$ cat src/rtl/i2c_txn_queue.sv
// i2c_txn_queue: buffers host I2C transaction requests, launches them one at a
// time on the controller interface, and returns one in-order status response
// per request. A watchdog bounds how long a launched transaction may stay open.
module i2c_txn_queue #(
  parameter int unsigned DEPTH          = 4,
  parameter int unsigned TIMEOUT_CYCLES = 65535
) (
  input  logic        clock,
  input  logic        reset,
  input  logic        cmd_valid,
  output logic        cmd_ready,
  input  logic        cmd_rw,
  input  logic [7:0]  cmd_address,
  input  logic [31:0] cmd_data,
  input  logic [3:0]  cmd_bytesend,
  output logic        init_transaction,
  output logic        rw,
  output logic [7:0]  address,
  output logic [31:0] data,
  output logic [3:0]  bytesend,
  input  logic        ctrl_done,
  input  logic        ctrl_nack,
  output logic        rsp_valid,
  input  logic        rsp_ready,
  output logic        rsp_nack,
  output logic        rsp_timeout,
  output logic        busy
);

  localparam int unsigned AW = (DEPTH > 1) ? $clog2(DEPTH) : 1;
  localparam int unsigned CW = $clog2(DEPTH + 1);
  localparam int unsigned WW = (TIMEOUT_CYCLES > 1) ? $clog2(TIMEOUT_CYCLES) : 1;
  localparam logic [CW-1:0] FULL    = CW'(DEPTH);
  localparam logic [WW-1:0] WD_LAST = WW'(TIMEOUT_CYCLES - 1);

  typedef enum logic [1:0] {
    S_IDLE,
    S_LAUNCH,
    S_WAIT,
    S_RESP
  } state_t;

  typedef struct packed {
    logic        rw;
    logic [7:0]  address;
    logic [31:0] data;
    logic [3:0]  bytesend;
  } req_t;

  state_t          state_q, state_d;
  req_t            mem [DEPTH];
  req_t            wr_entry;
  logic [AW-1:0]   wr_ptr, rd_ptr;
  logic [CW-1:0]   count;
  logic [WW-1:0]   wdog;
  logic            push, pop, wd_expired;

  assign cmd_ready  = (count != FULL);
  assign push       = cmd_valid && cmd_ready;
  assign pop        = (state_q == S_IDLE) && (count != '0);
  assign wd_expired = (wdog == WD_LAST);

  assign wr_entry.rw       = cmd_rw;
  assign wr_entry.address  = cmd_address;
  assign wr_entry.data     = cmd_data;
  assign wr_entry.bytesend = (cmd_bytesend > 4'd4) ? 4'd4 : cmd_bytesend;

  // FIFO storage: write the clamped request at the tail
  always_ff @(posedge clock) begin
    if (push) mem[wr_ptr] <= wr_entry;
  end

  // FIFO pointers and occupancy; pointers wrap naturally since DEPTH is a power of two
  always_ff @(posedge clock or posedge reset) begin
    if (reset) begin
      wr_ptr <= '0;
      rd_ptr <= '0;
      count  <= '0;
    end else begin
      if (push) wr_ptr <= wr_ptr + 1'b1;
      if (pop)  rd_ptr <= rd_ptr + 1'b1;
      case ({push, pop})
        2'b10:   count <= count + 1'b1;
        2'b01:   count <= count - 1'b1;
        default: count <= count;
      endcase
    end
  end

  // State register
  always_ff @(posedge clock or posedge reset) begin
    if (reset) state_q <= S_IDLE;
    else       state_q <= state_d;
  end

  // Next-state logic; a done on the expiry cycle still takes the done path
  always_comb begin
    state_d = state_q;
    case (state_q)
      S_IDLE:   if (count != '0) state_d = S_LAUNCH;
      S_LAUNCH: state_d = S_WAIT;
      S_WAIT:   if (ctrl_done || wd_expired) state_d = S_RESP;
      S_RESP:   if (rsp_ready) state_d = S_IDLE;
      default:  state_d = S_IDLE;
    endcase
  end

  // State-decoded outputs
  always_comb begin
    init_transaction = (state_q == S_LAUNCH);
    rsp_valid        = (state_q == S_RESP);
    busy             = (state_q != S_IDLE) || (count != '0);
  end

  // Controller-facing request registers, loaded only on pop so they stay stable until the next launch
  always_ff @(posedge clock or posedge reset) begin
    if (reset) begin
      rw       <= 1'b0;
      address  <= '0;
      data     <= '0;
      bytesend <= '0;
    end else if (pop) begin
      rw       <= mem[rd_ptr].rw;
      address  <= mem[rd_ptr].address;
      data     <= mem[rd_ptr].data;
      bytesend <= mem[rd_ptr].bytesend;
    end
  end

  // Watchdog and response status capture
  always_ff @(posedge clock or posedge reset) begin
    if (reset) begin
      wdog        <= '0;
      rsp_nack    <= 1'b0;
      rsp_timeout <= 1'b0;
    end else begin
      if (state_q == S_LAUNCH) begin
        wdog <= '0;
      end else if (state_q == S_WAIT) begin
        if (ctrl_done) begin
          rsp_nack    <= ctrl_nack;
          rsp_timeout <= 1'b0;
        end else if (wd_expired) begin
          rsp_nack    <= 1'b0;
          rsp_timeout <= 1'b1;
        end else begin
          wdog <= wdog + 1'b1;
        end
      end
    end
  end

endmodule

$ cat config.mk
export PLATFORM = asap7
export DESIGN_NAME = i2c_txn_queue
export DESIGN_NICKNAME = d
export VERILOG_FILES = /design/src/rtl/i2c_txn_queue.sv
export SDC_FILE = /design/constraint.sdc
export NUM_CORES = 1
export LEC_CHECK = 0
export BUFFER_PORTS_ARGS = -buffer_cell BUFx2_ASAP7_75t_R
export CORE_ASPECT_RATIO = 0.9
export CORE_MARGIN = 2
export CORE_UTILIZATION = 50
export CORNER = BC
export CTS_BUF_LIST = BUFx8_ASAP7_75t_R BUFx16f_ASAP7_75t_R
export DETAILED_ROUTE_END_ITERATION = 7
export GPL_TIMING_DRIVEN = 0
export PLACE_DENSITY = 0.7
export RECOVER_POWER = 25
export SLEW_MARGIN = 20
export SYNTH_ARGS = -nofsm -noshare
export SYNTH_HDL_FRONTEND = slang
export SYNTH_SLANG_ARGS = --single-unit
$ cat constraint.sdc
# times in ps, capacitances in fF
create_clock -name clock -period 260 [get_ports clock]
set_input_delay 52 -clock clock [delete_from_list [all_inputs] [get_ports clock]]
set_output_delay 52 -clock clock [all_outputs]
set_load 5 [all_outputs]
$ cat asap7_excerpts/config.mk
# Some lines of asap7/config.mk
# A value set with ?= is a default, which the design's own settings replace.
export DONT_USE_CELLS          = *x1p*_ASAP7* *xp*_ASAP7*
export DONT_USE_CELLS          += SDF* ICG*
export MIN_ROUTING_LAYER       ?= M2
export MIN_CLK_ROUTING_LAYER   ?= M4
export MAX_ROUTING_LAYER       ?= M7
$ cat asap7_excerpts/tech.lef
# Some lines of asap7/lef/asap7_tech_1x_201209.lef
LAYER M2
  TYPE ROUTING ;
  DIRECTION HORIZONTAL ;
  WIDTH 0.018 ;
  PITCH 0.045 0.036 ;
END M2
LAYER M3
  TYPE ROUTING ;
  DIRECTION VERTICAL ;
  PITCH 0.036 ;
  WIDTH 0.018 ;
END M3
LAYER M4
  TYPE ROUTING ;
  DIRECTION HORIZONTAL ;
  PITCH 0.048 ;
  WIDTH 0.024 ;
END M4
LAYER M5
  TYPE ROUTING ;
  DIRECTION VERTICAL ;
  PITCH 0.048 ;
  WIDTH 0.024 ;
END M5
LAYER M6
  TYPE ROUTING ;
  DIRECTION HORIZONTAL ;
  PITCH 0.064 ;
  WIDTH 0.032 ;
END M6
LAYER M7
  TYPE ROUTING ;
  DIRECTION VERTICAL ;
  PITCH 0.064 ;
  WIDTH 0.032 ;
  TYPE ROUTING ;
  DIRECTION VERTICAL ;
END M7
# Some lines of asap7/lef/asap7sc7p5t_28_R_1x_220121a.lef
SITE asap7sc7p5t
  CLASS CORE ;
  SIZE 0.054 BY 0.270 ;
END asap7sc7p5t
$ cat asap7_excerpts/setRC.tcl
# Some lines of asap7/setRC.tcl
# Resistance in kohm and capacitance in fF, per um of wire. Final timing uses extracted values instead.
set_layer_rc -layer M2 -resistance 4.62311E-02 -capacitance 1.84542E-01
set_layer_rc -layer M3 -resistance 3.63251E-02 -capacitance 1.53955E-01
set_layer_rc -layer M4 -resistance 2.03083E-02 -capacitance 1.89434E-01
set_layer_rc -layer M5 -resistance 1.93005E-02 -capacitance 1.71593E-01
set_layer_rc -layer M6 -resistance 1.18619E-02 -capacitance 1.76146E-01
set_layer_rc -layer M7 -resistance 1.25311E-02 -capacitance 1.47030E-01
set_wire_rc -signal -resistance 3.23151E-02 -capacitance 1.73323E-01
set_wire_rc -clock -resistance 5.13971E-02 -capacitance 1.44549E-01
$ cat asap7_excerpts/cells.lib
/* Parts of the Liberty data used for synthesis and timing (excerpt, values as in the source). It
   holds, for a selection of cell families, the type with the most total area after synthesis of the
   first run. It also covers part of the worst setup path after synthesis of the first run. Delay
   tables are given for some arcs of that path, cut to the rows and columns near its slews and
   loads. All files have the units and conditions of the first. Everything else is left out. */
/* asap7/lib/NLDM/asap7sc7p5t_AO_RVT_FF_nldm_211120.lib.gz */
library (asap7sc7p5t_AO_RVT_FF_nldm_211120) {
  delay_model : table_lookup;
  capacitive_load_unit (1,ff);
  leakage_power_unit : "1pW";
  time_unit : "1ps";
  voltage_unit : "1V";
  nom_temperature : 0;
  nom_voltage : 0.77;
  operating_conditions (PVT_0P77V_0C) {
    process : 1;
    temperature : 0;
    voltage : 0.77;
  }
  cell (AO21x1_ASAP7_75t_R) {
    area : 0.08748;
    leakage_power () {
      value : 82.0151;
    }
    pin (Y) {
      direction : output;
      function : "(A1 * A2) + (B)";
      max_capacitance : 46.08;
    }
    pin (A1) {
      direction : input;
      capacitance : 0.620008;
      rise_capacitance : 0.620008;
      fall_capacitance : 0.611597;
    }
    pin (A2) {
      direction : input;
      capacitance : 0.634173;
      rise_capacitance : 0.634173;
      fall_capacitance : 0.634001;
    }
    pin (B) {
      direction : input;
      capacitance : 0.634463;
      rise_capacitance : 0.626818;
      fall_capacitance : 0.634463;
    }
  }
}
/* asap7/lib/NLDM/asap7sc7p5t_INVBUF_RVT_FF_nldm_220122.lib.gz */
library (asap7sc7p5t_INVBUF_RVT_FF_nldm_211120) {
  lu_table_template (delay_template_7x7_x1) {
    variable_1 : input_net_transition;
    variable_2 : total_output_net_capacitance;
  }
  cell (BUFx2_ASAP7_75t_R) {
    area : 0.0729;
    pin (Y) {
      direction : output;
      function : "A";
      max_capacitance : 92.16;
      timing () {
        related_pin : "A";
        timing_sense : positive_unate;
        timing_type : combinational;
        cell_rise (delay_template_7x7_x1) {
          index_1 ("5, 10, 20, 40");
          index_2 ("1.44, 2.88, 5.76, 11.52");
          values ( \
            "12.833, 15.1458, 19.2469, 27.0069", \
            "14.375, 16.6819, 20.7855, 28.5441", \
            "17.1077, 19.4002, 23.4934, 31.2509", \
            "20.8177, 23.184, 27.2907, 35.1222" \
          );
        }
      }
    }
    pin (A) {
      direction : input;
      capacitance : 0.577042;
      rise_capacitance : 0.577042;
      fall_capacitance : 0.576706;
    }
  }
}
/* asap7/lib/NLDM/asap7sc7p5t_OA_RVT_FF_nldm_211120.lib.gz */
library (asap7sc7p5t_OA_RVT_FF_nldm_211120) {
  lu_table_template (delay_template_7x7_x1) {
    variable_1 : input_net_transition;
    variable_2 : total_output_net_capacitance;
  }
  cell (OA21x2_ASAP7_75t_R) {
    area : 0.10206;
    pin (Y) {
      direction : output;
      function : "(A1 * B) + (A2 * B)";
      max_capacitance : 92.16;
      timing () {
        related_pin : "A2";
        timing_sense : positive_unate;
        timing_type : combinational;
        cell_rise (delay_template_7x7_x1) {
          index_1 ("20, 40");
          index_2 ("1.44, 2.88, 5.76");
          values ( \
            "19.3188, 21.8512, 26.2193", \
            "23.0486, 25.6471, 30.0836" \
          );
        }
      }
    }
    pin (A1) {
      direction : input;
      capacitance : 0.618357;
      rise_capacitance : 0.61012;
      fall_capacitance : 0.618357;
    }
    pin (A2) {
      direction : input;
      capacitance : 0.64849;
      rise_capacitance : 0.64849;
      fall_capacitance : 0.648421;
    }
    pin (B) {
      direction : input;
      capacitance : 0.636321;
      rise_capacitance : 0.636321;
      fall_capacitance : 0.629252;
    }
  }
}
/* asap7/lib/NLDM/asap7sc7p5t_SIMPLE_RVT_FF_nldm_211120.lib.gz */
library (asap7sc7p5t_SIMPLE_RVT_FF_nldm_250407) {
  lu_table_template (delay_template_7x7) {
    variable_1 : input_net_transition;
    variable_2 : total_output_net_capacitance;
  }
  cell (AND3x1_ASAP7_75t_R) {
    area : 0.08748;
    pin (Y) {
      direction : output;
      function : "(A * B * C)";
      max_capacitance : 46.08;
      timing () {
        related_pin : "C";
        timing_sense : positive_unate;
        timing_type : combinational;
        cell_rise (delay_template_7x7) {
          index_1 ("5, 10, 20, 40");
          index_2 ("0.72, 1.44");
          values ( \
            "17.1344, 19.7394", \
            "17.804, 20.4043", \
            "19.0026, 21.6116", \
            "20.7297, 23.4116" \
          );
        }
      }
    }
    pin (A) {
      direction : input;
      capacitance : 0.653322;
      rise_capacitance : 0.652422;
      fall_capacitance : 0.653322;
    }
    pin (B) {
      direction : input;
      capacitance : 0.612447;
      rise_capacitance : 0.612447;
      fall_capacitance : 0.601276;
    }
    pin (C) {
      direction : input;
      capacitance : 0.645417;
      rise_capacitance : 0.645417;
      fall_capacitance : 0.633478;
    }
  }
  cell (NAND2x1_ASAP7_75t_R) {
    area : 0.08748;
    pin (Y) {
      direction : output;
      function : "(!A) + (!B)";
      max_capacitance : 46.08;
      timing () {
        related_pin : "A";
        timing_sense : negative_unate;
        timing_type : combinational;
        cell_rise (delay_template_7x7) {
          index_1 ("20, 40");
          index_2 ("1.44, 2.88");
          values ( \
            "14.6909, 18.764", \
            "19.5726, 24.8797" \
          );
        }
      }
    }
    pin (A) {
      direction : input;
      capacitance : 1.07898;
      rise_capacitance : 1.07898;
      fall_capacitance : 1.04531;
    }
    pin (B) {
      direction : input;
      capacitance : 1.08055;
      rise_capacitance : 1.07894;
      fall_capacitance : 1.08055;
    }
  }
  cell (NOR2x1_ASAP7_75t_R) {
    area : 0.08748;
    cell_leakage_power : 45.8729;
    leakage_power () {
      value : 45.8729;
    }
    pin (Y) {
      direction : output;
      function : "(!A * !B)";
      max_capacitance : 46.08;
    }
    pin (A) {
      direction : input;
      capacitance : 1.08944;
      rise_capacitance : 1.05275;
      fall_capacitance : 1.08944;
    }
    pin (B) {
      direction : input;
      capacitance : 1.10419;
      rise_capacitance : 1.10419;
      fall_capacitance : 1.10223;
    }
  }
}
/* asap7/lib/NLDM/asap7sc7p5t_SEQ_RVT_FF_nldm_220123.lib */
library (asap7sc7p5t_SEQ_RVT_FF_nldm_220123) {
  lu_table_template (delay_template_7x7) {
    variable_1 : input_net_transition;
    variable_2 : total_output_net_capacitance;
  }
  cell (DFFASRHQNx1_ASAP7_75t_R) {
    area : 0.37908;
    pin (QN) {
      direction : output;
      function : "IQN";
      max_capacitance : 46.08;
      timing () {
        related_pin : "CLK";
        timing_sense : non_unate;
        timing_type : rising_edge;
        cell_fall (delay_template_7x7) {
          index_1 ("5, 10");
          index_2 ("2.88, 5.76, 11.52");
          values ( \
            "46.7566, 56.3899, 71.9257", \
            "48.2945, 57.9249, 73.4601" \
          );
        }
      }
    }
    pin (CLK) {
      direction : input;
      capacitance : 0.503152;
      rise_capacitance : 0.503152;
      fall_capacitance : 0.502958;
    }
    pin (D) {
      direction : input;
      capacitance : 0.623429;
      rise_capacitance : 0.623429;
      fall_capacitance : 0.620511;
    }
    pin (RESETN) {
      direction : input;
      capacitance : 0.802909;
      rise_capacitance : 0.802909;
      fall_capacitance : 0.800303;
    }
    pin (SETN) {
      direction : input;
      capacitance : 1.16446;
      rise_capacitance : 1.16211;
      fall_capacitance : 1.16446;
    }
    ff (IQN,IQNN) {
      clear : "!SETN";
      clocked_on : "CLK";
      next_state : "!D";
      preset : "!RESETN";
    }
  }
  cell (DFFHQNx1_ASAP7_75t_R) {
    area : 0.2916;
    leakage_power () {
      value : 150.698;
    }
    pin (QN) {
      direction : output;
      function : "IQN";
      max_capacitance : 46.08;
    }
    pin (CLK) {
      direction : input;
      capacitance : 0.52201;
      rise_capacitance : 0.517449;
      fall_capacitance : 0.52201;
    }
    pin (D) {
      direction : input;
      capacitance : 0.62135;
      rise_capacitance : 0.62135;
      fall_capacitance : 0.619256;
    }
    ff (IQN,IQNN) {
      clocked_on : "CLK";
      next_state : "!D";
    }
  }
}
---- Yosys cells after proc, flatten, opt, wreduce, memory -nomap -nowiden ----
Memories as Yosys holds them, arrays and structs flattened. A register that Yosys moved wholly into a read port is not among the register bits.
Index checks and enable logic that the tools add are counted.
cells by class
  $add $sub $neg .......................... 5
  $lt $le $gt $ge ......................... 1
  equal/unequal tests ..................... 12
  mux-type cells .......................... 16
  bitwise logic cells ..................... 1
  reductions and logical operators ........ 13
operators with widths
  kind                   count
  $mux 16                4
  $add 16x1->16 const B  1
  $eq 16x16->1 const B   1
  $reduce_and 3->1       3
  $pmux 2 s4             1
  $reduce_bool 2->1      4
  $eq 2x2->1 const B     3
  $mux 1                 6
  $mux 2                 3
  $ne 2x2->1 const B     3
  $pmux 3 s2             1
  $add 2x1->2 const B    2
  $eq 2x1->1 const B     2
  $gt 4x3->1 const B     1
  $mux 4                 1
  $ne 2x1->1 const B     2
  $add 3x1->3 const B    1
  $ne 3x3->1 const B     1
  $reduce_bool 3->1      1
  $sub 3x1->3 const B    1
  $logic_and 1x1->1      2
  $logic_not 2->1        1
  $logic_or 1x1->1       2
  $not 1->1              1
storage, ports and cells
  bits in registers ....................... 27
  memory bits (writable) .................. 180
  input port bits ......................... 51
  logic and storage cells ................. 56
  memories ................................ 1
memories
  memory  depth  width  rd ports  clocked after memory_dff  write ports  line  text
  mem     4      45     1         1                         1            51    req_t mem [DEPTH];

---- Depth between registers and ports, before layout ----
Gate-level depths: netlist of the first run.
  depth after elaboration ................. 5
  mapped depth ............................ 7
  mapped depth without buffers ............ 5

---- Worst setup path before layout of the first run ----
Ideal clock, no wire load.
  kind .................................... register to register
  start ................................... reg count[0]
  end ..................................... mem mem[0][2] (netlist name)
  setup time .............................. 15.1 ps
  arrival time ............................ 201.2 ps
  path slack .............................. 43.7 ps
  stages on the path, launching flop included .. 8
  path buffers ............................ 3
  cells stage by stage .................... DFFASRHQNx1 -> NAND2x1 -> OA21x2 -> AND3x1 -> BUFx2 -> BUFx2 -> BUFx2 -> OA21x2
between the ends
  word-level cells in the longest chain between the ends .. 4
RTL lines
  item                          line  text
  start: declaration            54    logic [CW-1:0] count;
  start signal: assignment      83    2'b10: count <= count + 1'b1;
  start signal: assignment      84    2'b01: count <= count - 1'b1;
  start signal: assignment      85    default: count <= count;
  $ne 3x3->1                    58    assign cmd_ready = (count != FULL);
  $logic_and 1x1->1             59    assign push = cmd_valid && cmd_ready;
  $mux 1                        70    if (push) mem[wr_ptr] <= wr_entry;
  $mux 1 (implied by the code)  70
  end: declaration              51
Every way passes these cells.

---- Final worst setup path of the first run ----
  start ................................... reg state_q[0]
  end ..................................... out init_transaction
between the ends
  word-level cells in the longest chain between the ends .. 1
RTL lines
  item                      line  text
  start: declaration        50    state_t state_q, state_d;
  start signal: assignment  93    else state_q <= state_d;
  $eq 2x1->1                110   init_transaction = (state_q == S_LAUNCH);
  end: declaration          16    output logic init_transaction,
Every way passes these cells.

---- Cells and area after synthesis of the first run, for the excerpt's cell types ----
instances and area
  cell type                      count  area of all instances (µm²)
  DFFHQNx1                       176    51.322
  DFFASRHQNx1                    71     26.915
  AO21x1                         196    17.146
  NOR2x1                         167    14.609
  NAND2x1                        88     7.698
  BUFx2                          81     5.905
  AND3x1                         31     2.712
  OA21x2                         23     2.347
  types not in the excerpt (23)  339    29.758
  total                          1172   158.412

---- Cell delays on the worst setup path before layout of the first run ----
Ideal clock, no wire load.
start of the path
  kind .................................... register to register
  launch clock arrival .................... 0.0 ps
arcs
  cell type    pins       transitions   input transition (ps)  load (fF)  cell delay (ps)  arrival at the output (ps)
  DFFASRHQNx1  CLK -> QN  rise -> fall  0.0                    3.64       47.7             47.7
  NAND2x1      A -> Y     fall -> rise  30.4                   2.42       20.5             68.2
  OA21x2       A2 -> Y    rise -> rise  24.3                   3.95       24.3             92.5
  AND3x1       C -> Y     rise -> rise  16.6                   0.58       18.1             110.6
  BUFx2        A -> Y     rise -> rise  8.7                    4.04       17.9             128.5
  BUFx2        A -> Y     rise -> rise  15.0                   9.99       27.8             156.3
  BUFx2        A -> Y     rise -> rise  32.4                   6.33       26.6             183.0
  OA21x2       A2 -> Y    rise -> rise  22.1                   0.62       18.3             201.2
at the end point
  arrival time ............................ 201.2 ps
  data required time ...................... 244.9 ps
  path slack .............................. 43.7 ps

==> flow_summary.yaml, run 1 <==
clocking:
  cts_max_path_buffers: 3
  cts_buffers: 29
  clock_latency_ps: 64
  htreeDepth: 1
  cts.sinks: 247
  clk_pin_slew_ps: 12
  cts_tree: "built"
  root_buffer: "BUFx8"
  cts_resized: 0
finish:
  diodes: 0
  fin_area_sq_um: 179
  area_delta_synth_final_pct: 13.3
  layout-drive-gt1-share_pct: 24.9
  nNetsFinal: 1429
  fin_util_pct: 58.3
sta:
  hold_violations: 0
  setup_tns_ps: 0
  rsz0062_at_grt: "false"
  slew_headroom_pct: 61.4
  fin_worst_skew_ps: 3.89
  hold-worst-slack_ps: 3.28
  min_period_over_period_pct: 95.1
  setup_viol: 0
  fin_crit_ps: 247
  fmax_mhz: 4050
  worst_slew_pin_slew_ps: 124
  slew_viol_final: 0
  finalWorstSetupSlack_ps: 12.8
power:
  peakVddDrop_mv: 13.3
  power_density_nw_per_um2: 43000
  p_leak_nw: 97.9
grt:
  grt_busiest_layer: "M2"
  grt.total_usage_pct: 8.93
  grt_use_m3_pct: 17.0
  grt_pass1_wl_microns: 5410
  grtUsagem4_pct: 2.48
  grt_pass1_vias: 9884
  gr-total-overflow: 0
  m2_usage_pct: 21.9
  grt_max_degree: 29
worst_setup_path:
  critPathKind: "flip-flop to output pin"
  regToRegStartpoint: "count[0]$_DFFE_PP0P_"
  arrival_ps: 195
  timing.rr.end: "mem[0][2]$_DFFE_PP_"
  timing.reg2reg.setup_slack_ps: 18
  rr_worst_depth: 7
  crit_required_ps: 208
  end_kind: "output pin"
  crit_fanout: 7
  setup.worst_path.start_class: "flip-flop"
yosys:
  ys_warn_count: 1
  seq_area_frac_synth_pct: 49.4
  synth_compound_area_share_pct: 20.1
  synthAdderAreaFrac_pct: 0
  ys_ff_latch: 247
  synth.top_cell.area_share_pct: 32.4
  synthesis.instances: 1172
  synth_comb_area_leader: "simple AND/OR/NAND/NOR gates"
  netlist_area_sq_um: 158
  synth.distinct_cells: 31
  syn_avg_cell_area_sq_um: 0.135
  synthXorXnorAreaFrac_pct: 0.911
  synth-simple-area-share_pct: 22.7
  synth_area_leader_cell: "DFFHQNx1"
  yosys-top-cells-area: "DFFHQNx1 32%, DFFASRHQNx1 17%, AO21x1 11%, NOR2x1 9.2%, NAND2x1 4.9%"
detailed_routing:
  vias: 11084
  wl_per_cell_microns: 2.37
  via_per_inst: 7.29
  wl_microns: 3610
  first_pass_iters: 4
  drt-initial-drc-count: 257
  antenna_left: 0
  route.detailed.drc: 0
floorplan:
  die_x_microns: 22.8
  fp.coreArea_sq_um: 308
  initial_core_util_pct: 51.5
  fp.dieArea_sq_um: 475
  num_rows: 61
  die_y_microns: 20.9
  io_pins: 102
worst_hold_path:
  hold_end: "rsp_timeout$_DFFE_PP0P_"
  hp-class: "primary input to flip-flop"
  hold_depth: 2
  hp-start: "ctrl_done"
placed_design:
  dp_hpwl_microns: 2540
  io_buffers: 99
  post-place-ws_ps: 19.0
  gp_congestion: 0.571
  post_dp_cell_area_sq_um: 173
outcome:
  status: "finished clean"
run:
  maxCapViolCount: 0
==> power by group <==
| part | switching, mW | leakage (nW) | internal (mW) |
|---|---|---|---|
| clock network | 0.514 | 5.55 | 0.604 |
| registers | 0.479 | 35.4 | 2.64 |
| logic | 1.84 | 56.9 | 1.65 |
==> synthesized netlist by cell type (all sizes together) <==
cell type / count
OR4: 9
OR2: 3
AND2: 46
DFFHQN: 176
INV: 108
AND4: 20
OA21: 23
TIEHI: 1
XOR2: 1
XNOR2: 8
NAND3: 1
AOI22: 1
BUF: 83
NOR2: 167
NOR3: 1
TIELO: 1
OAI21: 9
AND3: 31
OR5: 2
AO221: 20
NAND2: 88
OA211: 39
AO21: 197
OR3: 35
DFFASRHQN: 71
AO32: 2
AOI21: 29
==> cells by family after synthesis <==
| logic type | count (synthesis) |
|---|---|
| flops | 247 |
| xor+xnor | 9 |
| buf+inv | 191 |
| simple gates | 403 |
| other cells | 2 |
| compound gates | 320 |
==> registers in the layout, summed over array words and instances (netlist names) <==
register,cells
address,8
bytesend,3
count,3
data,32
mem,176
rd_ptr,2
rsp_nack,1
rsp_timeout,1
rw,1
state_q,2
wdog,16
wr_ptr,2
==> timing repair <==
| item | 4_1_cts | 5_1_grt |
|---|---|---|
| setup buffers | 0 | 1 |
| setup endpoints to repair | 0 | 1 |
| endpoints found under the hold margin | 4 | 1 |
| hold buffers | 2 | 1 |
==> cells in the final DEF (no fill, tap or decap), types with 3 or more instances in the layout <==
cell         count
TIEHIx1         71
OR3x1           35
AOI21x1         29
OA21x2          23
NAND2x1         88
AND4x1          20
AO21x1         196
AO221x1         20
OA211x2         39
DFFHQNx1       176
XNOR2x2          8
BUFx2          186
OAI21x1          9
AND3x1          31
OR2x2            3
OR4x1            7
INVx1          123
BUFx8           34
NOR2x1         167
DFFASRHQNx1     71
AND2x2          46
==> per-layer routing <==
| metal | wire (microns) | up-vias |
|---|---|---|
| M5 | 156 | 0 |
| M4 | 403 | 114 |
| M6 | 0 | 0 |
| M7 | 0 | - |
| M3 | 1620 | 664 |
| M1 | - | 4218 |
| M2 | 1430 | 6088 |
==> worst max-delay path by stage <==
stage / start / endpoint / slack [ps] / cells past startpoint
2_1_floorplan: count[0]$_DFFE_PP0P_ / mem[0][2]$_DFFE_PP_ / 44 / 7
3_3_place_gp: reset / data[29]$_DFFE_PP0P_ / 18 / 2
3_5_place_dp: count[0]$_DFFE_PP0P_ / mem[0][2]$_DFFE_PP_ / 19 / 7
4_1_cts: state_q[0]$_DFFE_PP0P_ / init_transaction / 6 / 5
5_1_grt: state_q[0]$_DFFE_PP0P_ / init_transaction / 5 / 5
6_report: state_q[0]$_DFFE_PP0P_ / init_transaction / 13 / 5
==> worst max-delay path, cell delays in order (launching register included) <==
cell,delay [ps]
DFFASRHQNx1,38
BUFx2,22
INVx1,16
NAND2x1,17
INVx1,14
BUFx2,23
==> layout make-up <==
cell class | instances | area (sq um)
fillers | 1713 | 128
flip-flops and latches | 247 | 78.2
multi-input cells | 732 | 69.2
repair buffers | 105 | 7.65
plain buffers | 83 | 6.14
clock buffers | 34 | 5.95
inverters | 108 | 4.72
well taps | 122 | 3.56
tie cells | 72 | 3.15
clock inverters | 18 | 0.860
==> per-stage QoR <==
stage          total power, mW  instances
2_1_floorplan             6.06       1242
3_3_place_gp              6.61       1463
3_5_place_dp              6.64       1465
4_1_cts                   7.75       1519
5_1_grt                   7.98       1521
6_report                  7.73       1521
Power figures use the tool's default switching activity.
==> run 2, diff against run 1 <==
Settings changed: GPL_TIMING_DRIVEN 0 to 1.
==> run 2 against run 1 <==
Via count decreased by 6.3%; global-route usage decreased by 1.1 points; clock skew increased by 0.76 ps; count of clock-buffer cells in the layout increased by 3; worst setup slack got worse by 1.5 ps; power decreased by 0.94%; critical path depth decreased by 1; hold slack got worse by 0.28 ps; non-clock buffer count decreased by 59; maximum frequency decreased by 0.61%; register-to-register slack improved by 9.7 ps; first-iteration DRC count increased by 14%; largest power group unchanged.
==> flow_summary.yaml, run 2 (synthesis results as in run 1) <==
floorplan:
  die_y_microns: 20.9
  fp.coreArea_sq_um: 308
  io_pins: 102
  die_x_microns: 22.8
  initial_core_util_pct: 51.5
  fp.dieArea_sq_um: 475
  num_rows: 61
detailed_routing:
  route.detailed.drc: 0
  first_pass_iters: 4
  vias: 10387
  antenna_left: 0
  wl_per_cell_microns: 2.12
  via_per_inst: 7.09
  drt-initial-drc-count: 294
  wl_microns: 3110
clocking:
  clk_pin_slew_ps: 13
  cts_tree: "built"
  root_buffer: "BUFx8"
  cts_buffers: 29
  cts_resized: 0
  cts.sinks: 247
  htreeDepth: 1
  clock_latency_ps: 64
  cts_max_path_buffers: 3
finish:
  layout-drive-gt1-share_pct: 22.1
  layout_common_cells: "196 x AO21x1, 176 x DFFHQNx1, 167 x NOR2x1"
  largest_register_ffs: 176
  diodes: 0
  fin_cells: 1464
  nNetsFinal: 1370
  largestRegisters: "mem x176, data x32, wdog x16"
  final_common_cell: "AO21x1"
  n_fill_cell: 1684
  largest_register: "mem"
  area_delta_synth_final_pct: 11.6
worst_setup_path:
  arrival_ps: 197
  crit_fanout: 7
  crit_required_ps: 208
  end_kind: "output pin"
  setup.worst_path.start_class: "flip-flop"
  critPathKind: "flip-flop to output pin"
power:
  power_density_nw_per_um2: 43300
  p_leak_nw: 96.7
  peakVddDrop_mv: 12.6
placed_design:
  gp_congestion: 0.548
  io_buffers: 100
  dp_hpwl_microns: 2010
  dp_cells: 1406
sta:
  fin_crit_ps: 249
  min_period_over_period_pct: 95.7
  fin_worst_skew_ps: 4.65
  worst_slew_pin_slew_ps: 190
  rsz0062_at_grt: "false"
  hold_violations: 0
  slew_headroom_pct: 40.8
  slew_viol_final: 0
  setup_viol: 0
  setup_tns_ps: 0
  fmax_mhz: 4020
grt:
  grt_pass1_wl_microns: 4910
  grtUsagem4_pct: 2.06
  grt_pass1_vias: 9501
  gr-total-overflow: 0
  grt_busiest_layer: "M2"
  m2_usage_pct: 19.9
  grt.total_usage_pct: 7.79
  grt_use_m3_pct: 14.4
  grt_max_degree: 77
outcome:
  status: "finished clean"
run:
  maxCapViolCount: 0
worst_hold_path:
  hp-class: "primary input to flip-flop"
==> run 2: cell type report <==
type | instances | area [sq um] | area share [%]
timing repair buffer | 129 | 10.5 | 5.94
multi-input combinational | 732 | 69.2 | 39.2
tie | 72 | 3.15 | 1.78
clock buffer | 37 | 6.47 | 3.66
sequential | 247 | 78.2 | 44.3
tap | 122 | 3.56 | 2.01
clock inverter | 17 | 0.904 | 0.511
inverter | 108 | 4.74 | 2.68
==> run 2: power breakdown <==
part	switching, mW	internal [mW]	total [mW]
logic	1.73	1.62	3.35
registers	0.492	2.64	3.13
clock network	0.520	0.658	1.18
==> run 2: repair_timing <==
action	in CTS	in global routing
hold endpoints to repair	1	0
endpoints found under the setup margin	0	1
setup buffers	0	3
hold buffers	1	0
==> run 2: final timing paths <==
kind / start / to / slack, ps / cells past startpoint
setup / recovery: state_q[0]$_DFFE_PP0P_ / init_transaction / 11 / 4
hold / removal: cmd_data[20] / mem[3][24]$_DFFE_PP_ / 3 / 2
hold reg to reg: mem[1][2]$_DFFE_PP_ / mem[1][2]$_DFFE_PP_ / 37 / 1
max in group asynchronous: reset / address[7]$_DFFE_PP0P_ / 131 / 3
min in group asynchronous: reset / wdog[11]$_DFFE_PP0P_ / 33 / 2
setup reg to reg: wdog[4]$_DFFE_PP0P_ / wdog[11]$_DFFE_PP0P_ / 28 / 5
==> run 2: through the flow <==
stage	util (%)	hold WS, ps	worst slack, ps	total power, mW	cell area (sq um)
floorplan	-	35.5	43.7	6.06	161
global placement	55.0	36.6	34.0	6.48	169
detailed placement	55.0	36.6	32.3	6.51	169
CTS	57.4	0.211	4.52	7.67	177
global route	57.5	0.708	4.43	7.93	177
finish	57.5	3.00	11.3	7.65	177
==> run 2: worst max-delay path, stage by stage, from the launching register on <==
cell,delay [ps]
DFFASRHQNx1,60
INVx1,24
NAND2x1,11
INVx1,14
BUFx2,22
==> run 2: layer usage <==
metal	wire length (microns)	part of all wire, %
M2	1310	42
M3	1380	45
M4	292	9.4
M5	120	3.9
M6	0	0
M7	0	0
